### config.mk
export PLATFORM = ihp-sg13g2
export DESIGN_NAME = neureka_binconv_col_seq
export DESIGN_NICKNAME = d
export VERILOG_FILES = /design/src/rtl/neureka_binconv_col_seq.sv
export SDC_FILE = /design/constraint.sdc
export NUM_CORES = 1
export LEC_CHECK = 0
export BUFFER_PORTS_ARGS = -buffer_cell sg13g2_buf_2
export CORE_UTILIZATION = 40
export DETAILED_ROUTE_END_ITERATION = 8
export PLACE_DENSITY_LB_ADDON = 0.25
export SKIP_CTS_REPAIR_TIMING = 1
export SLEW_MARGIN = 5
export SYNTH_ARGS = -nofsm -noshare
export SYNTH_HDL_FRONTEND = slang
export SYNTH_SLANG_ARGS = --single-unit
### constraint.sdc
create_clock -name clk_i -period 1.8 [get_ports clk_i]
set_input_delay 0.36 -clock clk_i [delete_from_list [all_inputs] [get_ports clk_i]]
set_output_delay 0.36 -clock clk_i [all_outputs]
set_load 0.1 [all_outputs]
### src/rtl/neureka_binconv_col_seq.sv
// neureka_binconv_col_seq
// Sequencer for one binconv column. For each output tile it walks the column
// through clear -> bit-serial MAC -> optional weight-offset beat -> drain ->
// done. Counters advance only on accepted activation beats, so block_cnt_o
// (and therefore the consumer's scale shift) is stable across every beat.
//
// Optional feature: define NEUREKA_BINCONV_SEQ_DW_EN to compile in the 3x3
// depthwise controls (invalidate_o / dw_weight_offset_o). Without it a DW
// filter mode is sequenced exactly like 3x3 and those outputs are tied off.
//
// filter_mode encoding: 0 = 3x3, 1 = 3x3 DW, 2 = 1x1.

module neureka_binconv_col_seq #(
  parameter int unsigned NEUREKA_COLUMN_SIZE = 9,
  parameter int unsigned COLUMN_SIZE         = NEUREKA_COLUMN_SIZE,
  parameter int unsigned N_BLOCKS            = 8,
  parameter int unsigned DRAIN_CYCLES        = 3,
  parameter int unsigned ITER_W              = 16
) (
  input  logic                          clk_i,
  input  logic                          rst_ni,
  input  logic                          start_i,
  input  logic                          abort_i,
  input  logic [1:0]                    filter_mode_i,
  input  logic [$clog2(N_BLOCKS):0]     qw_i,
  input  logic [ITER_W-1:0]             k_iter_i,
  input  logic                          woffs_en_i,
  input  logic [2:0]                    scale_shift_i,
  input  logic [COLUMN_SIZE-1:0]        enable_block_i,
  input  logic                          beat_fire_i,
  output logic                          clear_o,
  output logic                          enable_o,
  output logic [$clog2(N_BLOCKS)-1:0]   block_cnt_o,
  output logic                          weight_offset_o,
  output logic                          dw_weight_offset_o,
  output logic                          invalidate_o,
  output logic [1:0]                    filter_mode_o,
  output logic [2:0]                    scale_shift_o,
  output logic [COLUMN_SIZE-1:0]        enable_block_o,
  output logic                          busy_o,
  output logic                          done_o
);

  localparam int unsigned BW  = $clog2(N_BLOCKS);
  localparam int unsigned DCW = $clog2(DRAIN_CYCLES + 1);

  localparam logic [BW:0]       QW_ONE     = (BW+1)'(1);
  localparam logic [BW:0]       QW_MAX     = (BW+1)'(N_BLOCKS);
  localparam logic [ITER_W-1:0] ITER_ONE   = ITER_W'(1);
  localparam logic [DCW-1:0]    DRAIN_LAST = DCW'(DRAIN_CYCLES - 1);

  localparam logic [1:0] FM_3X3 = 2'd0;
  localparam logic [1:0] FM_DW  = 2'd1;
  localparam logic [1:0] FM_1X1 = 2'd2;

  typedef enum logic [2:0] {
    S_IDLE,
    S_CLEAR,
    S_MAC,
    S_OFFSET,
    S_DRAIN,
    S_DONE
  } state_e;

  state_e state_q, state_d;

  logic [BW-1:0]     bit_cnt_q,   bit_cnt_d;
  logic [ITER_W-1:0] iter_cnt_q,  iter_cnt_d;
  logic [DCW-1:0]    drain_cnt_q, drain_cnt_d;
  logic              abort_clr_q;

  // latched tile configuration
  logic [1:0]             fmode_q;
  logic [BW-1:0]          qw_last_q;
  logic [ITER_W-1:0]      k_last_q;
  logic                   woffs_q;
  logic [2:0]             sshift_q;
  logic [COLUMN_SIZE-1:0] eblk_q;

  logic [BW:0]       qw_eff;
  logic [BW:0]       qw_m1;
  logic [BW-1:0]     qw_last_d;
  logic [ITER_W-1:0] k_last_d;
  logic              latch_cfg;

  // qw of 0 runs as 1; anything above the block count is clamped so the bit
  // counter can never run past the last block.
  always_comb begin
    qw_eff = qw_i;
    if (qw_i == '0)
      qw_eff = QW_ONE;
    else if (qw_i > QW_MAX)
      qw_eff = QW_MAX;
    qw_m1     = qw_eff - QW_ONE;
    qw_last_d = qw_m1[BW-1:0];
    k_last_d  = (k_iter_i == '0) ? '0 : (k_iter_i - ITER_ONE);
  end

  assign latch_cfg = (state_q == S_IDLE) && start_i && !abort_i;

  // next-state and counter logic; abort overrides every transition
  always_comb begin
    state_d     = state_q;
    bit_cnt_d   = bit_cnt_q;
    iter_cnt_d  = iter_cnt_q;
    drain_cnt_d = drain_cnt_q;
    unique case (state_q)
      S_IDLE: begin
        if (start_i) state_d = S_CLEAR;
      end
      S_CLEAR: begin
        bit_cnt_d  = '0;
        iter_cnt_d = '0;
        state_d    = S_MAC;
      end
      S_MAC: begin
        if (beat_fire_i) begin
          if (bit_cnt_q == qw_last_q) begin
            bit_cnt_d = '0;
            if (iter_cnt_q == k_last_q) begin
              iter_cnt_d  = '0;
              drain_cnt_d = '0;
              state_d     = woffs_q ? S_OFFSET : S_DRAIN;
            end else begin
              iter_cnt_d = iter_cnt_q + ITER_ONE;
            end
          end else begin
            bit_cnt_d = bit_cnt_q + BW'(1);
          end
        end
      end
      S_OFFSET: begin
        if (beat_fire_i) begin
          drain_cnt_d = '0;
          state_d     = S_DRAIN;
        end
      end
      S_DRAIN: begin
        if (drain_cnt_q == DRAIN_LAST) begin
          drain_cnt_d = '0;
          state_d     = S_DONE;
        end else begin
          drain_cnt_d = drain_cnt_q + DCW'(1);
        end
      end
      S_DONE: begin
        state_d = S_IDLE;
      end
      default: begin
        state_d = S_IDLE;
      end
    endcase
    if (abort_i) begin
      state_d     = S_IDLE;
      bit_cnt_d   = '0;
      iter_cnt_d  = '0;
      drain_cnt_d = '0;
    end
  end

  // state and counter registers
  always_ff @(posedge clk_i) begin
    if (!rst_ni) begin
      state_q     <= S_IDLE;
      bit_cnt_q   <= '0;
      iter_cnt_q  <= '0;
      drain_cnt_q <= '0;
      abort_clr_q <= 1'b0;
    end else begin
      state_q     <= state_d;
      bit_cnt_q   <= bit_cnt_d;
      iter_cnt_q  <= iter_cnt_d;
      drain_cnt_q <= drain_cnt_d;
      abort_clr_q <= abort_i;
    end
  end

  // configuration captured once per tile, held until the next accepted start
  always_ff @(posedge clk_i) begin
    if (!rst_ni) begin
      fmode_q   <= '0;
      qw_last_q <= '0;
      k_last_q  <= '0;
      woffs_q   <= 1'b0;
      sshift_q  <= '0;
      eblk_q    <= '0;
    end else if (latch_cfg) begin
      fmode_q   <= filter_mode_i;
      qw_last_q <= qw_last_d;
      k_last_q  <= k_last_d;
      woffs_q   <= woffs_en_i;
      sshift_q  <= scale_shift_i;
      eblk_q    <= enable_block_i;
    end
  end

  // column controls decoded straight from registers; beat_fire_i never
  // reaches an output combinationally
  assign clear_o         = (state_q == S_CLEAR) || abort_clr_q;
  assign enable_o        = (state_q == S_MAC) || (state_q == S_OFFSET) ||
                           (state_q == S_DRAIN);
  assign block_cnt_o     = (state_q == S_MAC) ? bit_cnt_q : '0;
  assign weight_offset_o = (state_q == S_OFFSET);
  assign busy_o          = (state_q != S_IDLE);
  assign done_o          = (state_q == S_DONE);
  assign filter_mode_o   = fmode_q;
  assign scale_shift_o   = sshift_q;
  assign enable_block_o  = eblk_q;

`ifdef NEUREKA_BINCONV_SEQ_DW_EN
  logic dw_mode;
  assign dw_mode = (fmode_q == FM_DW);
  // DW: hide popcount-valid outside the streaming window, and when an offset
  // beat follows, gate the MAC beats so only the offset beat contributes
  assign invalidate_o       = dw_mode && ((state_q == S_CLEAR) ||
                              (state_q == S_DRAIN) || (state_q == S_DONE));
  assign dw_weight_offset_o = !(dw_mode && woffs_q && (state_q == S_MAC));
`else
  assign invalidate_o       = 1'b0;
  assign dw_weight_offset_o = 1'b1;
`endif

  // mode constants kept for readers of the encoding; 3x3 and 1x1 need no
  // special sequencing here
  logic unused_fm;
  assign unused_fm = ^{FM_3X3, FM_1X1};

endmodule

==> metrics, run 1 <==
Net Switching=between 0.6 and 0.7 mW; Rows=31; Starting Density=41.5%; # Taps=0; pins over their fanout limit=1; WP data arrival=1.35 ns; worst-skew pair later-pin latency=0.34 ns; Logic pwr share=8.8%; area of the multi-input gates=about 2800 um2; fin nets=between 500 and 600; Final Slew Violations=0; H-tree depth=4; gr ovfl total=0; vias post-DR=2753; Root Buffer=buf_4; IO Port Bufs=between 60 and 70; DRT antenna net count=0; final hold viol count=0; TritonCTS buffer count=17; clock share of power=about a third; Routability Congestion=0.519; worst vdd ir=8.04 mV; failing checks=fanout limit; antenna violations before repair=0; post-DP HPWL=about 8600 um; P&R area growth vs syn=24.4%; DRT Wirelength=about 11000 um; Die ar.=around 24000 um2; CP Data Required Time=around 1.4 ns; Int Pwr=between 2 and 3 mW; Hold Path Class=in -> reg; WL/cell=21.2 um; max_slew headroom=86.4%; Sequential Power Share=between 50% and 60%; # IOs=64; diodes inserted=0; Worst-Margin Slew=0.341 ns; register bit total from synthesis=approximately 60; total track usage=approximately 6.4%; Layout Skew=0.00648 ns; CTS tree=done; Area contributors post-synth=dfrbpq_1 49%, xnor2_1 7.2%, nand2_1 6.3%; clock transition at the registers of the reported paths=~0.030 ns; Cell variety after synth=35; DRC viols=0; first-pass GRT wire length=17400 um; die width=~160 um; Net Sw Frac=roughly a fifth; largest net degree at the start of global routing=17; critical path class=reg -> out; fillers=between 800 and 900; top cell type's share of synthesized area=about 50%; Max clock buf depth=2; PD cells=~440 nW/um2; leading area contributor after synthesis=dfrbpq_1; vias per inst=roughly 5.3; Die H=~160 um; Avg Cell Area, Syn=16.2 um2; crit path capture type=output port; final setup fails=0; top_reg_cell synth=dfrbpq_1; post-synthesis sequential area ratio=between 40% and 50%; vias in the first global route=2900; Hold Startpoint=enable_block_i[7]; Storage cell area=2890 um2; fmax=585 MHz; status=finished, violations left; crit path max fanout=7; min Tclk post-route=approximately 1.7 ns; Tot Pwr=3.20 mW; initial DRC count=around 150; Leakage Power=458 nW; Period Utilization, post-route=95.0%; Critical Path Source Type=flop; CP startpoint=state_q[0]; Synth Cell Area=between 5000 and 6000 um2; Max Cap Viol=0; share of cells above drive strength 1=between 10% and 20%; 1st-pass router iterations=4; # clock sinks=59; Mapped Cells=around 360; synth warn=1; R2R Path Start=iter_cnt_q[0]; Core Area=roughly 14000 um2; setup_tns=0 ns
[critical path, cell delays in order (launching register included)]
cell and delay, ns:
dfrbpq_1 0.22, buf_1 0.16, nor2_1 0.20, nand2_2 0.15
nand2_1 0.06, buf_2 0.22
[power groups by stage]
stage          Sequential, mW  Clock [mW]  Combinational, mW
3_5_place_dp             1.86           0              0.281
2_1_floorplan            1.91           0              0.150
5_1_grt                  1.85        1.15              0.310
6_report                 1.85        1.07              0.283
3_3_place_gp             1.86           0              0.278
4_1_cts                  1.85        1.10              0.282
[metal layers]
layer | track usage (%) | up-vias | wire [um]
Metal3 | 10.3 | 19 | 4800
Metal4 | 0 | 0 | 87
Metal2 | 15.9 | 1207 | 6010
Metal1 | - | 1527 | -
Metal5 | 0 | - | 0
[final cells by class]
class | instances | area share [%]
clock buffer | 17 | 5.36
sequential | 59 | 39.5
clock inverter | 5 | 0.372
multi-input combinational | 277 | 37.7
timing repair buffer | 88 | 10.4
tie | 61 | 6.05
inverter | 8 | 0.669
[cells by family (layout without fill, tap and decap cells)]
family,after synthesis,in the layout,share of synthesized area (%)
flops,59,59,49.1
buf+inv,26,118,3.86
other cells,2,61,0.247
xor+xnor,45,45,11.1
compound gates,61,61,10.1
simple gates,171,171,25.6
[cells in the mapped netlist, types with 4 or more instances]
master	instances
inv_1	7
buf_2	4
nor2_1	36
nor4_1	5
buf_1	11
xor2_1	16
nor2b_1	4
a221oi_1	4
nand3_1	26
nand2_1	51
nand3b_1	5
o21ai_1	21
a22oi_1	5
dfrbpq_1	59
and2_1	10
nand4_1	10
a21oi_1	29
xnor2_1	29
nand2b_1	8
[placed cells by master (no fill, tap or decap), types with 2 or more instances in the layout]
master / netlist / layout
nor2_1: 36 / 35
nand3b_1: 5 / 5
dfrbpq_1: 59 / 59
nor4_1: 5 / 5
buf_4: 1 / 2
buf_1: 11 / 25
nand2_1: 51 / 50
inv_1: 7 / 12
nand4_1: 10 / 10
nor3_1: 3 / 3
xor2_1: 16 / 16
o21ai_1: 21 / 21
buf_2: 4 / 62
tiehi: 1 / 60
a21oi_1: 29 / 29
a221oi_1: 4 / 4
nand2_2: 1 / 2
a21o_1: 2 / 2
nor2b_1: 4 / 4
nand2b_1: 8 / 8
and2_1: 10 / 10
xnor2_1: 29 / 29
buf_8: 2 / 16
nand3_1: 26 / 26
a22oi_1: 5 / 5
or4_1: 3 / 3
and4_1: 3 / 3
[path summary, 6_finish.rpt]
check        cells after the start  slack, ns                 to
min reg2reg                      2       0.30  enable_block_o[5]
max reg2reg                      7       0.29     iter_cnt_q[11]
min                              3       0.19  enable_block_o[7]
max                              5       0.09           enable_o
[through the flow]
stage | hold WS [ns] | instance area (um2) | instances | util (%) | worst slack (ns)
2_1_floorplan | 0.276 | 6310 | 423 | - | 0.286
3_3_place_gp | 0.286 | 6890 | 493 | 48.6 | 0.271
3_5_place_dp | 0.293 | 6890 | 493 | 48.6 | 0.243
4_1_cts | 0.178 | 7310 | 515 | 51.6 | 0.0758
5_1_grt | 0.173 | 7320 | 515 | 51.6 | -0.00584
6_report | 0.193 | 7320 | 515 | 51.6 | 0.0892
[flip-flops by register name (all words and copies together), names as in the netlist]
register        count
filter_mode_o       2
enable_block_o      9
state_q             3
k_last_q           16
iter_cnt_q         16
abort_clr_q         1
bit_cnt_q           3
woffs_q             1
drain_cnt_q         2
qw_last_q           3
scale_shift_o       3
Power figures use the tool's default switching activity.
==> run 2: changes to the inputs <==
--- a/config.mk
+++ b/config.mk
@@ -5,9 +5,9 @@
 export SDC_FILE = /design/constraint.sdc
 export NUM_CORES = 1
 export LEC_CHECK = 0
-export BUFFER_PORTS_ARGS = -buffer_cell sg13g2_buf_2
 export CORE_UTILIZATION = 40
 export DETAILED_ROUTE_END_ITERATION = 8
+export DONT_BUFFER_PORTS = 1
 export PLACE_DENSITY_LB_ADDON = 0.25
 export SKIP_CTS_REPAIR_TIMING = 1
 export SLEW_MARGIN = 5
==> constraint.sdc (replaced) <==
create_clock -name clk_i -period 1.6 [get_ports clk_i]
set_input_delay 0.32 -clock clk_i [delete_from_list [all_inputs] [get_ports clk_i]]
set_output_delay 0.32 -clock clk_i [all_outputs]
set_load 0.1 [all_outputs]
==> run 2 against run 1 <==
Against the previous run: the flow still finishes with violations (fanout limit); combinational power shrank 25%; sequential share of layout area rose by 2.2 points; non-clock buffer count decreased by 46; clock power up 10%; critical endpoint is now block_cnt_o[2]; largest cell class unchanged; largest power group unchanged.
==> metrics, run 2 (synthesis gave the netlist of run 1 again) <==
vias in the first global route=2710; 1st-pass router iterations=4; Int Pwr=a little under 3 mW; clock share of power=33.5%; die width=156 um; fmax=around 670 MHz; Final Slew Violations=0; antenna violations before repair=0; DRT Wirelength=around 11000 um; H-tree depth=4; initial DRC count=147; vias post-DR=around 2600; vias per inst=5.59; failing checks=fanout limit; DRT antenna net count=0; Metal2 Use GR=approximately 16%; fillers=849; Routability Congestion=0.511; Metal3 Track Usage GR=approximately a tenth; Worst-Margin Slew=about 0.45 ns; busiest layer in global routing=Metal2; gr ovfl total=0; WL/cell=roughly 23 um; worst-skew pair later-pin latency=0.33 ns; final hold viol count=0; CP Data Required Time=1.28 ns; TritonCTS buffer count=17; diodes inserted=0; P&R area growth vs syn=18.0%; final core occ=between 40% and 50%; Max Cap Viol=0; final setup fails=0; clock transition at the registers of the reported paths=approximately 0.03 ns; first-pass GRT wire length=about 17000 um; Logic pwr share=6.0%; Layout Skew=0.00600 ns; PD cells=~510 nW/um2; Core Area=14200 um2; Die H=~160 um; Net Sw Frac=18.0%; Critical Path Source Type=flop; share of cells above drive strength 1=8.74%; Die ar.=roughly 24000 um2; pins over their fanout limit=1; Net Switching=~0.64 mW; most common cell after layout, fill and taps aside=tiehi; Root Buffer=buf_4; GRT Metal4 Usage=0%; fin nets=between 500 and 600; most frequent cells in the layout=60 x tiehi, 59 x dfrbpq_1, 50 x nand2_1; total track usage=roughly 6.3%; IO Port Bufs=0; WP data arrival=roughly 1.2 ns; Starting Density=between 40% and 50%; post-DP HPWL=~8600 um; Leakage Power=476 nW; max_slew headroom=between 80% and 90%; hold_ws=0.0753 ns; crit path max fanout=6; # clock sinks=59; Rows=31; Sequential Power Share=between 60% and 70%; Tot Pwr=3.53 mW; worst vdd ir=5.56 mV; # Taps=0; critical path class=reg -> out; RSZ-0062 raised after global routing=false; Max clock buf depth=2; CTS tree=done; crit path capture type=output port; # IOs=64; DRC viols=0; min Tclk post-route=roughly 1.5 ns; status=finished, violations left; largest net degree at the start of global routing=17; Period Utilization, post-route=~94%; Hold Path Class=in -> reg
==> run 2: cell count changes in the layout (fill, tap and decap cells not counted) <==
cell / change
buf_4: +7
buf_2: -53
==> run 2: through the flow <==
stage / cell area (um2) / instances / TNS (ns) / setup WS, ns
floorplan: 6310 / 423 / 0 / 0.126
global placement: 6470 / 443 / 0 / 0.148
detailed placement: 6470 / 443 / 0 / 0.0764
CTS: 6890 / 465 / -0.0929 / -0.0929
global route: 6940 / 469 / 0 / 0.00431
finish: 6940 / 469 / 0 / 0.0998
==> run 2: power by group through the flow <==
stage	Combinational [mW]	Clock (mW)	Sequential, mW
2_1_floorplan	0.169	0	2.15
3_3_place_gp	0.205	0	2.16
3_5_place_dp	0.208	0	2.16
4_1_cts	0.209	1.21	2.14
5_1_grt	0.239	1.27	2.14
6_report	0.213	1.18	2.14
==> run 2: worst paths after layout <==
path / start / to / slack, ns / cells after the start
setup / recovery: state_q[1] / block_cnt_o[2] / 0.1 / 5
hold / removal: abort_i / abort_clr_q / 0.08 / 1
setup reg to reg: bit_cnt_q[1] / iter_cnt_q[12] / 0.13 / 8
hold reg to reg: k_last_q[15] / k_last_q[15] / 0.30 / 2
==> run 2: metal layers <==
metal   part of all wire, %  routed length, um  up-vias
Metal5                 0.20                 21        -
Metal4                  1.3                133        2
Metal3                   44               4640       41
Metal2                   55               5810     1147
Metal1                    -                  -     1432
==> run 2: area by class of cell <==
type | count | area (um2) | share of cell area, %
clock buffer | 17 | 392 | 5.65
clock inverter | 5 | 27.2 | 0.392
inverter | 8 | 49.0 | 0.706
multi-input combinational | 277 | 2760 | 39.7
sequential | 59 | 2890 | 41.7
tie | 61 | 443 | 6.38
timing repair buffer | 42 | 379 | 5.47
==> run 2: critical path, stage by stage (launching register included) <==
cell	delay, ns
dfrbpq_1	0.24
nand2b_1	0.09
nor2_1	0.13
buf_1	0.13
and2_1	0.10
buf_4	0.16
==> run 3: changes to the inputs <==
==> constraint.sdc (replaced) <==
create_clock -name clk_i -period 1.5 [get_ports clk_i]
set_input_delay 0.3 -clock clk_i [delete_from_list [all_inputs] [get_ports clk_i]]
set_output_delay 0.3 -clock clk_i [all_outputs]
set_load 0.1 [all_outputs]
==> run 3 against run 2 <==
Against the previous run: the run still ends with fanout limit unresolved; cell count decreased by 0.21%; first-iteration DRC count decreased by 25%; non-clock buffer count decreased by 1; core utilization increased by 0.72 points; worst hold slack got worse by 0.023 ns; largest power group unchanged; highest routed layer unchanged; clock skew decreased by 0.0018 ns; sequential power increased by 7%; critical path depth unchanged; via count increased by 1.1%; register-to-register slack about the same; wire length increased by 0.45%; sequential share of layout area decreased by 0.58 points.
==> metrics, run 3 (synthesis gave the netlist of run 1 again) <==
DRC viols=0; largest net degree at the start of global routing=17; # IOs=between 60 and 70; hold depth=1; WL Metal3=4820 um; Die ar.=~24000 um2; CP max stage cell=dfrbpq_2; CP Cell Sequence=nand2b_2 > nor2_2 > buf_2 > and2_1 > buf_8; number of cells after detailed placement=444; Period Utilization, post-route=a little over nine tenths; Metal2 WL=5680 um; die width=between 150 and 200 um; diodes inserted=0; IO Port Bufs=0; WL Metal4=about 130 um; final core occ=about 50%; Max Cap Viol=0; Buf/Inv on CP=2; most frequent cells in the layout=60 x tiehi, 58 x dfrbpq_1, 51 x nand2_1; critical path class=reg -> out; Hold Path Class=in -> reg; Storage cell area=slightly below 3000 um2; P&R area growth vs syn=19.7%; Critical Path Source Type=flop; status=finished, violations left; Worst-Margin Slew=between 0.4 and 0.5 ns; min Tclk post-route=1.42 ns; post-DP HPWL=8530 um; most common cell after layout, fill and taps aside=tiehi; Layout Skew=0.00425 ns; Core Area=roughly 14000 um2; fmax=between 700 and 800 MHz; total track usage=roughly 6.3%; fin nets=just over 500; Worst R2R End=iter_cnt_q[9]; PD cells=538 nW/um2; DRT antenna net count=0; TritonCTS buffer count=17; crit path max fanout=6; hold path endpoint=abort_clr_q; R2R Path Start=bit_cnt_q[0]; worst vdd ir=roughly 7 mV; 1st-pass router iterations=4; vias in the first global route=around 2700; Crit path largest cell delay=roughly 0.21 ns; Routability Congestion=around 0.52; Starting Density=41.5%; final setup fails=0; Worst Reg-to-Reg Cells=8; vias post-DR=~2700; Leakage Power=between 400 and 500 nW; reg-to-reg slack, setup=between 0.1 and 0.15 ns; CP top delay family=simple AND/OR/NAND/NOR gates; Rows=31; pins over their fanout limit=1; Die H=156 um; fillers=between 800 and 900; max_slew headroom=between 80 and 90%; CTS tree=done; H-tree depth=4; share of cells above drive strength 1=10.3%; CP Data Required Time=around 1.2 ns; Root Buffer=buf_4; Hold Startpoint=abort_i; DRT Wirelength=10700 um; first-pass GRT wire length=16900 um; Post-Layout Cell Count=468; failing checks=fanout limit; RSZ-0062 raised after global routing=false; Final Slew Violations=0; worst-skew pair later-pin latency=between 0.3 and 0.4 ns; # clock sinks=59; WP data arrival=approximately 1.1 ns; antenna violations before repair=0; gr ovfl total=0; WL/cell=roughly 23 um; final hold viol count=0; area of the multi-input gates=between 2000 and 3000 um2; clock transition at the registers of the reported paths=0.03 ns; crit path capture type=output port; vias per inst=approximately 5.7; # Taps=0; initial DRC count=110; Max clock buf depth=2
[run 3: changes by cell type in the layout (fill, tap and decap cells not counted), moves of 2 or more]
cell,delta
buf_8,+8
buf_4,-6
buf_2,+2
buf_1,-5
[run 3: metrics by stage]
stage          worst slack [ns]  TNS [ns]  power, mW  cell area (um2)  hold WS [ns]
3_5_place_dp             0.0473         0       2.53             6530         0.296
4_1_cts                  -0.100    -0.355       3.82             6950        0.0419
2_1_floorplan            0.0458         0       2.47             6310         0.276
6_report                 0.0827         0       3.79             7040        0.0519
5_1_grt                 0.00905         0       3.93             7040        0.0283
3_3_place_gp             0.0930         0       2.53             6530         0.292
[run 3: layout make-up]
cell class / count / share of cell area (%)
multi-input combinational: 277 / 39.4
timing repair buffer: 41 / 6.57
clock buffer: 17 / 5.57
sequential: 59 / 41.1
clock inverter: 5 / 0.387
inverter: 8 / 0.696
tie: 61 / 6.29
[run 3: where the power goes]
group	total [mW]	switching (mW)	internal, mW
logic	0.239	0.147	0.0914
clock network	1.27	0.459	0.812
registers	2.28	0.0842	2.19
total	3.79	0.690	3.10
[run 3: worst max path at each step]
stage	cells after the start	slack, ns	to	startpoint
after floorplan	3	0.05	clear_o	state_q[0]
after global placement	7	0.09	iter_cnt_q[3]	iter_cnt_q[13]
after detailed placement	6	0.05	k_last_q[10]	k_iter_i[0]
after CTS	5	-0.10	block_cnt_o[1]	state_q[2]
after global routing	5	0.009	block_cnt_o[2]	state_q[2]
final	5	0.08	block_cnt_o[2]	state_q[2]
[run 3: per-layer routing]
layer   track usage (%)  share of wire, %  up-vias
Metal2             15.1                53     1193
Metal3             10.5                45       25
Metal5                0              0.19        -
Metal1                -                 -     1432
Metal4                0               1.3        2
